==> config.mk <==
export PLATFORM = asap7
export DESIGN_NAME = rrf_alloc
export DESIGN_NICKNAME = d
export VERILOG_FILES = /design/src/rtl/rrf_alloc.sv
export SDC_FILE = /design/constraint.sdc
export NUM_CORES = 1
export LEC_CHECK = 0
export BUFFER_PORTS_ARGS = -buffer_cell BUFx2_ASAP7_75t_R
export CAP_MARGIN = 20
export CORE_ASPECT_RATIO = 1.25
export CORE_MARGIN = 1.5
export CORE_UTILIZATION = 65
export CORNER = WC
export CTS_CLUSTER_SIZE = 25
export DETAILED_ROUTE_END_ITERATION = 8
export HOLD_SLACK_MARGIN = 6.0
export PLACE_DENSITY_LB_ADDON = 0.1
export REMOVE_ABC_BUFFERS = 1
export SLEW_MARGIN = 30
export SYNTH_ARGS = -nofsm -noshare
export SYNTH_HDL_FRONTEND = slang
export SYNTH_SLANG_ARGS = --single-unit
==> constraint.sdc <==
# times in ps, capacitances in fF
create_clock -name clk -period 1160 [get_ports clk]
set_clock_uncertainty 5 [all_clocks]
set_input_delay 116 -clock clk [delete_from_list [all_inputs] [get_ports clk]]
set_output_delay 116 -clock clk [all_outputs]
set_load 1 [all_outputs]
==> src/rtl/rrf_alloc.sv <==
// rrf_alloc: rename-register / ROB tag allocator on the dispatch side.
//
// Owns the dispatch pointer and the free-entry count. Up to two tags are
// granted per cycle, combinationally on the request. Entries are reclaimed as
// the ROB reports commits. A misprediction rolls the dispatch pointer back to
// just past the mispredicted branch and rebuilds the free count and busy map
// from the ROB commit pointer.
//
// Ports
//   clk             clock, all state on the rising edge
//   reset           asynchronous, active-high
//   req1, req2      dispatch slot requests (req2 only counts together with req1)
//   stall_dp        dispatch must hold this cycle
//   dp1, dp2        per-slot grants (all-or-nothing)
//   dp1_addr        tag for slot 1 (= dispatchptr)
//   dp2_addr        tag for slot 2 (= dispatchptr + 1, wrapping)
//   dispatchptr     next tag to allocate (registered)
//   rrf_freenum     free entries, 0..RRF_NUM (registered)
//   comnum          entries committed this cycle (0..2)
//   comptr          ROB commit pointer (oldest live tag)
//   prmiss          misprediction recovery this cycle
//   prmiss_tag      tag of the mispredicted branch
//   busy            bit i set while tag i is allocated and uncommitted
//   err_overcommit  sticky; a commit exceeded the live count
module rrf_alloc #(
   parameter int unsigned RRF_NUM = 64,
   parameter int unsigned RRF_SEL = 6
) (
   input  logic               clk,
   input  logic               reset,
   input  logic               req1,
   input  logic               req2,
   output logic               stall_dp,
   output logic               dp1,
   output logic               dp2,
   output logic [RRF_SEL-1:0] dp1_addr,
   output logic [RRF_SEL-1:0] dp2_addr,
   output logic [RRF_SEL-1:0] dispatchptr,
   output logic [RRF_SEL:0]   rrf_freenum,
   input  logic [1:0]         comnum,
   input  logic [RRF_SEL-1:0] comptr,
   input  logic               prmiss,
   input  logic [RRF_SEL-1:0] prmiss_tag,
   output logic [RRF_NUM-1:0] busy,
   output logic               err_overcommit
);

   localparam logic [RRF_SEL:0]   FullCount = (RRF_SEL+1)'(RRF_NUM);
   localparam logic [RRF_SEL+1:0] FullWide  = (RRF_SEL+2)'(RRF_NUM);

   // ------------------------------------------------------------------------
   // State
   // ------------------------------------------------------------------------
   logic [RRF_SEL-1:0] dispatchptr_q, dispatchptr_d;
   logic [RRF_SEL:0]   freenum_q, freenum_d;
   logic [RRF_NUM-1:0] busy_q, busy_d;
   logic               err_q, err_d;

   always_ff @(posedge clk or posedge reset) begin
      if (reset) begin
         dispatchptr_q <= '0;
         freenum_q     <= FullCount;
         busy_q        <= '0;
         err_q         <= 1'b0;
      end else begin
         dispatchptr_q <= dispatchptr_d;
         freenum_q     <= freenum_d;
         busy_q        <= busy_d;
         err_q         <= err_d;
      end
   end

   assign dispatchptr    = dispatchptr_q;
   assign rrf_freenum    = freenum_q;
   assign busy           = busy_q;
   assign err_overcommit = err_q;

   // ------------------------------------------------------------------------
   // Grant logic
   // ------------------------------------------------------------------------
   logic [1:0] need;
   logic [1:0] grants;

   // A lone req2 contributes nothing to the demand and is never granted.
   assign need     = {1'b0, req1} + {1'b0, req1 & req2};
   // Frees from this cycle's commits are deliberately not visible here.
   assign stall_dp = prmiss | (freenum_q < (RRF_SEL+1)'(need));
   assign dp1      = req1 & ~stall_dp;
   assign dp2      = req1 & req2 & ~stall_dp;
   assign grants   = {1'b0, dp1} + {1'b0, dp2};

   assign dp1_addr = dispatchptr_q;
   assign dp2_addr = dispatchptr_q + RRF_SEL'(1);

   // ------------------------------------------------------------------------
   // Free count
   // ------------------------------------------------------------------------
   // One extra bit so that freenum + comnum beyond RRF_NUM is observable.
   logic [RRF_SEL+1:0] avail;
   logic [RRF_SEL+1:0] avail_sat;
   logic               overcommit;
   logic [RRF_SEL-1:0] live_m1;
   logic [RRF_SEL:0]   live;

   assign avail      = {1'b0, freenum_q} + (RRF_SEL+2)'(comnum);
   assign overcommit = ~prmiss & (avail > FullWide);
   assign avail_sat  = overcommit ? FullWide : avail;

   // Live window after recovery is comptr..prmiss_tag inclusive, size 1..RRF_NUM.
   assign live_m1 = prmiss_tag - comptr;
   assign live    = (RRF_SEL+1)'(live_m1) + (RRF_SEL+1)'(1);

   // ------------------------------------------------------------------------
   // Per-tag masks
   // ------------------------------------------------------------------------
   logic [RRF_NUM-1:0] commit_mask;
   logic [RRF_NUM-1:0] live_mask;
   logic [RRF_NUM-1:0] grant_mask;

   for (genvar g = 0; g < RRF_NUM; g++) begin : g_tag
      logic [RRF_SEL-1:0] off;

      // Distance of this tag from the commit pointer, modulo RRF_NUM.
      assign off            = RRF_SEL'(g) - comptr;
      assign commit_mask[g] = {1'b0, off} < (RRF_SEL+1)'(comnum);
      assign live_mask[g]   = off <= live_m1;
      assign grant_mask[g]  = (dp1 & (dp1_addr == RRF_SEL'(g))) |
                              (dp2 & (dp2_addr == RRF_SEL'(g)));
   end

   // ------------------------------------------------------------------------
   // Next state
   // ------------------------------------------------------------------------
   always_comb begin
      dispatchptr_d = dispatchptr_q;
      freenum_d     = freenum_q;
      busy_d        = busy_q;
      err_d         = err_q | overcommit;

      if (prmiss) begin
         // The ROB holds comptr during recovery, so comnum is ignored.
         dispatchptr_d = prmiss_tag + RRF_SEL'(1);
         freenum_d     = FullCount - live;
         busy_d        = live_mask;
      end else begin
         dispatchptr_d = dispatchptr_q + RRF_SEL'(grants);
         // The stall guarantees avail_sat >= grants, so this cannot underflow.
         freenum_d     = avail_sat[RRF_SEL:0] - (RRF_SEL+1)'(grants);
         busy_d        = (busy_q & ~commit_mask) | grant_mask;
      end
   end

   // ------------------------------------------------------------------------
   // Invariants
   // ------------------------------------------------------------------------
   a_pair_not_split : assert property (@(posedge clk) disable iff (reset)
      dp2 |-> dp1);

   a_count_in_range : assert property (@(posedge clk) disable iff (reset)
      freenum_q <= FullCount);

   a_grant_covered : assert property (@(posedge clk) disable iff (reset)
      (freenum_q >= (RRF_SEL+1)'(grants)));

   // Busy map and free count describe the same window unless commits overran it.
   a_busy_matches_count : assert property (@(posedge clk) disable iff (reset || err_q)
      ($countones(busy_q) == int'(FullCount - freenum_q)));

endmodule

==> results of run 1 <==
flip-flops by register name, indices dropped and copies added (netlist names):
register        flops
err_overcommit      1
busy               64
rrf_freenum         7
dispatchptr         6
report_power, final:
| group | internal (mW) | leakage (nW) | switching, mW | total (mW) |
|---|---|---|---|---|
| clock | 0.0202 | 28.5 | 0.0224 | 0.0426 |
| sequential | 0.0790 | 200 | 0.0129 | 0.0920 |
| combinational | 0.101 | 1240 | 0.0982 | 0.201 |
| total | 0.200 | 1460 | 0.134 | 0.335 |
routing by layer:
layer,vias up,share of wire,global-route usage
M3,1204,0.51,0.311
M2,6650,0.30,0.312
M7,-,0.0030,0.00370
M5,7,0.032,0.0361
M6,7,0.00025,0
M4,141,0.15,0.0426
M1,4342,-,-
final timing paths:
| check | endpoint | slack [ps] | cells after the start |
|---|---|---|---|
| max | busy[19] | 272 | 15 |
| min | busy[5] | 45 | 2 |
| max reg2reg | rrf_freenum[5] | 396 | 13 |
| min reg2reg | err_overcommit | 78 | 1 |
| max in group asynchronous | busy[3] | 882 | 5 |
| min in group clk | dispatchptr[3] | 78 | 4 |
through the flow:
| stage | hold slack (ps) | instance area (µm²) | power (mW) | utilization | std cells |
|---|---|---|---|---|---|
| 3_3_place_gp | 77.0 | 152 | 0.289 | 0.693 | 1419 |
| 2_1_floorplan | 73.2 | 139 | 0.244 | - | 1170 |
| 6_report | 45.5 | 154 | 0.335 | 0.706 | 1440 |
| 4_1_cts | 47.5 | 154 | 0.332 | 0.702 | 1436 |
| 5_1_grt | 45.5 | 154 | 0.346 | 0.706 | 1440 |
| 3_5_place_dp | 76.6 | 152 | 0.291 | 0.694 | 1421 |
cells in the final DEF, fill, tap and decap left out, types with 63 or more instances in the layout:
cell type	count
AO21x1	105
INVx1	115
TIEHIx1	78
DFFASRHQNx1	78
AOI21x1	63
AND2x2	71
AND3x1	73
BUFx2	125
XNOR2x2	97
layout make-up:
cell class | count | area (µm²)
tie cells | 78 | 3.41
repair buffers | 133 | 10.4
multi-input cells | 891 | 100
flip-flops and latches | 78 | 29.6
fillers | 1253 | 64.4
well taps | 122 | 3.56
clock buffers | 15 | 1.69
inverters | 123 | 5.57
critical path, cell delays in order:
cell and delay [ps]:
BUFx2 52, INVx1 84, AOI22x1 48, OR2x2 50, FAx1 43, INVx1 33, FAx1 57, BUFx2 87
INVx1 54, OA211x2 63, AO32x1 47, OR4x1 75, MAJx2 58, OR3x1 45, OA211x2 57
cells by family (layout without fill, tap and decap cells):
| family | Yosys count | after routing | share of synthesized area |
|---|---|---|---|
| compound gates | 386 | 386 | 0.308 |
| xor+xnor | 106 | 106 | 0.118 |
| fa+ha+maj | 59 | 59 | 0.0559 |
| buf+inv | 230 | 271 | 0.0972 |
| flops | 78 | 78 | 0.206 |
| other cells | 1 | 78 | 0.000304 |
| simple gates | 340 | 340 | 0.214 |
==> run metrics, run 1 <==
Max VDD drop=0.848 mV; reg2reg start=rrf_freenum[0]; Final Max Slew Viols=0; GP Congestion=0.625; CTS tree=built; DR pass1 iterations=5; Warnings, synthesis=1; cells after synthesis=1,200; IO Pins=112; H-tree depth=3; CP Capture Type=flip-flop; Die W=16.3 µm; area share of the largest cell type after synthesis=0.206; setup TNS=0 ps; Netlist cell types=47; Max Cap Viol=0; Chip Height=19.6 µm; CTS Buf Count=9; crit path from=prmiss_tag[1]; DRT antenna net count=0; Commonest cells post-synth=INVx1, AO21x1, XNOR2x2, BUFx2, DFFASRHQNx1; row count=61; Leakage=1460 nW; startpoint types=input port; DRC=0; CTS sink cnt=78; RSZ-0062 raised after global routing=no; Routed WL=3980 µm; WS Path Type=in -> reg; status=completed; register bit total from synthesis=78; PD cells=2170 nW/µm²; Slew @ Worst Pin=230 ps; arrival time worst endpoint=976 ps; most common cell in the netlist=INVx1; post-CTS setup buffer count=0; Final Cycle Share=0.766; number of port buffers=111; final hold violation count=0; Die Footprint=320 µm²; Reg clk slew, reported paths=35 ps; hold bufs inserted after CTS=0; WL M2=1200 µm; Worst slew margin=0.283; GR Util All Layers=0.145; Detailed Route Iter0 Violations=363; core area=219 µm²; via count of the first global-routing pass=10,700; Period minus WS final=888 ps; Top FF cell, synth=DFFASRHQNx1; final worst setup slack=272 ps; Root Buffer=BUFx4; synth top area cells=DFFASRHQNx1, XNOR2x2, AO21x1, AOI21x1, MAJx2; Post-synth ARST share=1.00; routed wl M4=599 µm; Synth-to-Final Area Change=7.37%; CTS Buffer Depth=2; ANT cells=0; Hold Crit Class=in -> async; Initial Utilization=0.657; WP data required=1248 ps; Max Clk Rate=1130 MHz; WL M3=2040 µm; nets=1,337; share of layout cells above drive strength 1=0.417; Clock Latency Late Sink=100 ps; Post-DP HPWL=2940 µm; number of vias per cell=8.58; pre-CTS setup slack=177 ps; post-synthesis sequential area ratio=0.206; Mapped Area=144 µm²; largest net degree at the start of global routing=78; DR vias=12,400; final setup fails=0; worst-path maximum fanout=17; GR Overflow Total=0; largest area contributor in the netlist=DFFASRHQNx1; first-pass GRT wire length=5860 µm; Mapped Avg Cell Area=0.120 µm²; routed length per instance=2.77 µm; PostCTS Resize Cnt=0
Note: power is estimated with default switching activity, not from simulation.
==> run 2: changes to the inputs <==
--- a/config.mk
+++ b/config.mk
@@ -5,11 +5,12 @@
 export SDC_FILE = /design/constraint.sdc
 export NUM_CORES = 1
 export LEC_CHECK = 0
+export ABC_AREA = 1
 export BUFFER_PORTS_ARGS = -buffer_cell BUFx2_ASAP7_75t_R
 export CAP_MARGIN = 20
 export CORE_ASPECT_RATIO = 1.25
 export CORE_MARGIN = 1.5
-export CORE_UTILIZATION = 65
+export CORE_UTILIZATION = 61
 export CORNER = WC
 export CTS_CLUSTER_SIZE = 25
 export DETAILED_ROUTE_END_ITERATION = 8
==> constraint.sdc (replaced) <==
# times in ps, capacitances in fF
create_clock -name clk -period 930 [get_ports clk]
set_clock_uncertainty 5 [all_clocks]
set_input_delay 93 -clock clk [delete_from_list [all_inputs] [get_ports clk]]
set_output_delay 93 -clock clk [all_outputs]
set_load 1 [all_outputs]
==> run metrics, run 2 <==
Routed WL=4280 µm (+7.3%); arrival time worst endpoint=831 ps (-146 ps); register share of total power=0.253 (-0.021); dpl cells=1,659 (+17%); Critical Path Stages=18 (+3); Reg clk slew, reported paths=40 ps (+5 ps); Max Clk Rate=1300 MHz; fin area=166 µm² (+7.3%); Final Cycle Share=0.826; Initial Utilization=0.623 (-0.0343); final worst setup slack=162 ps (-109 ps); GR Overflow Total=0 (unchanged); Max VDD drop=0.864 mV (+1.9%); reg2reg start=rrf_freenum[0]; most frequent CP cell=NAND2x1; crit path to=busy[19]; worst hold slack=22.6 ps (-22.9 ps); DRT antenna net count=0 (unchanged); DR vias=12,800 (+3.3%); ANT cells=0 (unchanged); switching pwr=0.192 mW (+44%); Synth-to-Final Area Change=10.1%; setup slack, reg-to-reg=197 ps (-199 ps); DRC=0 (unchanged); number of vias per cell=7.61 (-11%); Max Cap Viol=0 (unchanged); Die Footprint=351 µm² (+9.6%); crit path from=prmiss_tag[0]; GP Congestion=0.647 (+3.5%); PostCTS Resize Cnt=0 (unchanged); Post-DP HPWL=3410 µm (+16%); H-tree depth=3 (unchanged); register bit total from synthesis=78 (unchanged); Post-synth ARST share=1.00 (unchanged); commonest non-fill, non-tap cell in the layout=INVx1; final hold violation count=0 (unchanged); Slew @ Worst Pin=226 ps (-4.06 ps); Final Non-Filler Cells=1,677 (+16%); DR pass1 iterations=4 (-1); Die W=17.1 µm (+4.6%); final setup fails=0 (unchanged); routed wl M4=587 µm (-2.0%); CTS Buf Count=9 (unchanged); Clk network pwr share=0.131 (+0.004); PD cells=2520 nW/µm² (+16%); share of layout cells above drive strength 1=0.259 (-0.158); WL M3=2270 µm (+11%); Period minus WS final=768 ps; worst-path maximum fanout=22 (+5); Mapped Area=151 µm² (+4.7%); status=completed; number of port buffers=111 (unchanged); nets=1,567 (+17%); Net Sw Frac=0.459 (+0.0605); Worst slew margin=0.295 (+0.0127); GR Util All Layers=0.147 (+0.00149); CP bufs+invs=5 (unchanged); Root Buffer=BUFx4; WS Path Type=in -> reg; largest net degree at the start of global routing=41 (-47%); Netlist cell types=39 (-17%); CP Cell Sequence=BUFx2 > INVx1 > NAND2x1 > AO21x1 > NAND2x1 > INVx1 > FAx1 > INVx1 > FAx1 > XNOR2x2 > NOR2x1 > NOR2x1 > BUFx6f > NAND2x1 > NAND2x1 > AO21x1 > OA21x2 > AOI21x1; post-synthesis sequential area ratio=0.196 (-0.00924); hold bufs inserted after CTS=0 (unchanged); Filler Cell Count=1,519 (+21%); Leakage=1570 nW (+7.4%); max reg flops=64 (unchanged); row count=64 (+4.9%); Top FF cell, synth=DFFASRHQNx1; Detailed Route Iter0 Violations=188 (-48%); largest area contributor in the netlist=DFFASRHQNx1; setup TNS=0 ps (unchanged); Clock Latency Late Sink=99 ps (about the same); Worst Reg2Reg Path Length in Cells=14 (+1); CTS tree=built; CTS sink cnt=78 (unchanged); Power Total=0.418 mW (+25%); Logic pwr share=0.616 (+0.018); utilization after layout=0.686 (-0.0200); pre-CTS setup slack=66.5 ps (-111 ps); first-pass GRT wire length=6400 µm (+9.1%); startpoint types=input port; WP data required=993 ps (-255 ps); area share of the largest cell type after synthesis=0.196 (-0.00924); Power Internal=0.225 mW (+12%); Final Max Slew Viols=0 (unchanged); Slowest cell on crit path=FAx1; CTS Buffer Depth=2 (unchanged); Crit path max-delay family=simple AND/OR/NAND/NOR gates; Chip Height=20.6 µm (+4.8%); CP Capture Type=flip-flop; RR Endpoint=rrf_freenum[4]; core area=242 µm² (+10%); synth top area cells=DFFASRHQNx1, OAI21x1, NAND2x1, NOR2x1, AO21x1; IO Pins=112 (unchanged); RSZ-0062 raised after global routing=no; post-CTS setup buffer count=0 (unchanged); routed length per instance=2.55 µm (-7.8%); commonest cells after routing, fill and taps aside=INVx1, OAI21x1, NAND2x1, NOR2x1, BUFx2; Mapped Avg Cell Area=0.109 µm² (-9.1%); dpl cell area=163 µm² (+7.5%); crit-path max cell delay=90 ps (+3 ps); Commonest cells post-synth=INVx1, OAI21x1, NAND2x1, NOR2x1, AO21x1; via count of the first global-routing pass=11,600 (+8.1%); most common cell in the netlist=INVx1; cells after synthesis=1,382 (+15%); Hold Crit Class=in -> async; Warnings, synthesis=1 (unchanged); WL M2=1290 µm (+7.9%)
-- run 2: changes by cell type after synthesis, sizes merged, moves of 38 or more --
cell   before  now
OAI21      13  164
NAND2      60  158
XOR2        9   47
OA211      48    7
XNOR2      97    4
NOR2       40  146
MAJ        55   14
INV       123  217
-- run 2: power groups by stage --
stage,clock [mW],combinational [mW],sequential (mW)
detailed placement,0,0.256,0.107
global placement,0,0.253,0.107
finish,0.0550,0.258,0.106
floorplan,0,0.209,0.105
CTS,0.0551,0.256,0.106
global route,0.0575,0.269,0.107
-- run 2: cells by family (layout without fill, tap and decap cells) --
logic type	after synthesis	in the layout	synth area share
simple gates	498	498	0.301
flops	78	78	0.196
xor+xnor	51	51	0.0543
other cells	1	78	0.000291
buf+inv	288	378	0.103
fa+ha+maj	18	18	0.0176
compound gates	448	448	0.327
-- run 2: final cells by class --
| type | count | area (µm²) | share of cell area |
|---|---|---|---|
| Multi-Input combinational cell | 1015 | 105 | 0.636 |
| Sequential cell | 78 | 29.6 | 0.178 |
| Timing Repair Buffer | 145 | 12.0 | 0.0723 |
| Inverter | 217 | 9.77 | 0.0590 |
| Tap cell | 128 | 3.73 | 0.0225 |
| Tie cell | 78 | 3.41 | 0.0206 |
| Clock buffer | 12 | 1.50 | 0.00906 |
| Clock inverter | 4 | 0.321 | 0.00194 |
-- run 2: worst reg2reg max path, delay by kind of cell (launching register included) --
kind / cells / stage delay (ps)
flip-flops: 1 / 112
XOR/XNOR: 1 / 84
AND/OR/NAND/NOR: 6 / 197
AO/OA/AOI/OAI: 3 / 106
adder cells (fa/ha/maj): 2 / 129
buffers and inverters: 2 / 71
-- run 2: worst min path at each step --
stage / end / cells past startpoint
after global placement: err_overcommit / 1
final: busy[22] / 2
after global routing: busy[22] / 2
after floorplan: err_overcommit / 1
after detailed placement: err_overcommit / 1
after CTS: busy[22] / 2
-- run 2: routing by layer --
layer / track usage / part of all wire / vias to the layer above
M1: - / - / 4687
M2: 0.318 / 0.30 / 6886
M3: 0.322 / 0.53 / 1052
M4: 0.0341 / 0.14 / 128
M5: 0.0320 / 0.029 / 4
M6: 0 / 0.00023 / 0
M7: 0 / 0 / -
==> run 3: changes to the inputs <==
--- a/config.mk
+++ b/config.mk
@@ -5,7 +5,7 @@
 export SDC_FILE = /design/constraint.sdc
 export NUM_CORES = 1
 export LEC_CHECK = 0
-export ABC_AREA = 1
+export ABC_AREA = 0
 export BUFFER_PORTS_ARGS = -buffer_cell BUFx2_ASAP7_75t_R
 export CAP_MARGIN = 20
 export CORE_ASPECT_RATIO = 1.25
==> constraint.sdc (replaced) <==
# times in ps, capacitances in fF
create_clock -name clk -period 740 [get_ports clk]
set_clock_uncertainty 5 [all_clocks]
set_input_delay 74 -clock clk [delete_from_list [all_inputs] [get_ports clk]]
set_output_delay 74 -clock clk [all_outputs]
set_load 1 [all_outputs]
==> run metrics, run 3 (synthesized netlist as in run 1, its figures left out) <==
GR Overflow Total=0 (unchanged); number of port buffers=111 (unchanged); Initial Utilization=0.616 (-0.00665); max reg flops=64 (unchanged); Hold Crit Class=in -> async; Chip Height=20.2 µm (-1.9%); Worst slew margin=0.330 (+0.0348); Slowest cell on crit path=DFFASRHQNx1; Max Cap Viol=0 (unchanged); nets=1,375 (-12%); via count of the first global-routing pass=11,000 (-4.7%); Clock Latency Late Sink=98 ps (about the same); Period minus WS final=701 ps; fin area=158 µm² (-4.8%); Max VDD drop=1.49 mV (+72%); crit-path max cell delay=112 ps (+22 ps); core area=233 µm² (-3.5%); PD cells=3360 nW/µm² (+33%); commonest non-fill, non-tap cell in the layout=BUFx2; post-CTS setup buffer count=0 (unchanged); Crit path max-delay family=compound AO/OA/AOI/OAI gates; worst-path maximum fanout=4 (-82%); Slew @ Worst Pin=214 ps (-11.1 ps); Final Non-Filler Cells=1,481 (-12%); Root Buffer=BUFx4; largest net degree at the start of global routing=74 (+80%); utilization after layout=0.676 (-0.00915); first-pass GRT wire length=6000 µm (-6.3%); CTS Buf Count=9 (unchanged); final setup fails=0 (unchanged); CTS sink cnt=78 (unchanged); GP Congestion=0.619 (-4.3%); startpoint types=flip-flop; CP Cell Sequence=INVx1 > NAND2x1 > FAx1 > INVx1 > OR5x1 > OA22x2 > AO21x1 > AND2x2 > FAx1 > INVx1 > AO221x1 > XOR2x2 > OAI21x1; Routed WL=4060 µm (-5.0%); DR vias=12,500 (-2.2%); PostCTS Resize Cnt=0 (unchanged); setup TNS=0 ps (unchanged); Final Max Slew Viols=0 (unchanged); H-tree depth=3 (unchanged); hold bufs inserted after CTS=1 (+1); Max Clk Rate=1430 MHz; Die W=16.7 µm (-1.9%); CTS Buffer Depth=2 (unchanged); ANT cells=0 (unchanged); dpl cell area=155 µm² (-4.8%); Reg clk slew, reported paths=38 ps (-2 ps); number of vias per cell=8.42 (+11%); status=completed; routed length per instance=2.74 µm (+7.6%); most frequent CP cell=INVx1; DRC=0 (unchanged); dpl cells=1,463 (-12%); commonest cells after routing, fill and taps aside=BUFx2, INVx1, AO21x1, XNOR2x2; GR Util All Layers=0.140 (-0.00672); WS Path Type=reg -> reg; Synth-to-Final Area Change=9.77%; final hold violation count=0 (unchanged); Filler Cell Count=1,369 (-9.9%); share of layout cells above drive strength 1=0.432 (+0.174); IO Pins=112 (unchanged); DRT antenna net count=0 (unchanged); arrival time worst endpoint=763 ps (-67 ps); row count=63 (-1.6%); Final Cycle Share=0.947; CTS tree=built; Leakage=1520 nW (-3.6%); RSZ-0062 raised after global routing=no; Detailed Route Iter0 Violations=269 (+43%); Post-DP HPWL=3070 µm (-9.9%); worst hold slack=21.0 ps (-1.51 ps); Die Footprint=337 µm² (-3.8%); CP Capture Type=flip-flop; DR pass1 iterations=4 (unchanged); CP bufs+invs=3 (-2); WP data required=803 ps (-190 ps)
## run 3: worst min-delay path, cell delays in order
cell and delay, ps:
BUFx2 23, BUFx2 29, INVx3 48
## run 3: final cells by class
type | count | area [µm²] | area share
Tie cell | 78 | 3.41 | 0.0216
Sequential cell | 78 | 29.6 | 0.187
Tap cell | 126 | 3.67 | 0.0233
Multi-Input combinational cell | 891 | 100 | 0.635
Timing Repair Buffer | 171 | 13.8 | 0.0872
Clock buffer | 14 | 1.65 | 0.0104
Inverter | 123 | 5.55 | 0.0352
## run 3: metrics by stage
step	setup slack (ps)	power, mW
after global routing	23.4	0.548
after detailed placement	-9.29	0.463
after floorplan	-381	0.382
after global placement	4.06	0.460
after CTS	42.0	0.528
final	39.2	0.530
## run 3: worst paths after layout
check / from / end / slack [ps] / depth (start not counted)
setup / recovery: rrf_freenum[0] / rrf_freenum[5] / 39 / 13
hold / removal: reset / busy[37] / 21 / 3
setup reg to reg: rrf_freenum[0] / rrf_freenum[5] / 39 / 13
hold reg to reg: err_overcommit / err_overcommit / 77 / 1
max in group asynchronous: reset / rrf_freenum[6] / 509 / 4
min in group clk: prmiss / busy[24] / 32 / 3
## run 3: report_power, final
group          internal (mW)  total, mW  switching (mW)
logic                  0.163      0.320           0.156
registers              0.124      0.144          0.0196
clock network         0.0315     0.0661          0.0345
## run 3: routing by layer
layer	vias to the layer above	routed length (µm)	track usage	share of wire
M1	4417	-	-	-
M2	6747	1240	0.297	0.31
M3	1151	2110	0.308	0.52
M4	161	546	0.0295	0.13
M5	0	163	0.0406	0.040
M6	0	0	0	0
M7	-	0	0	0
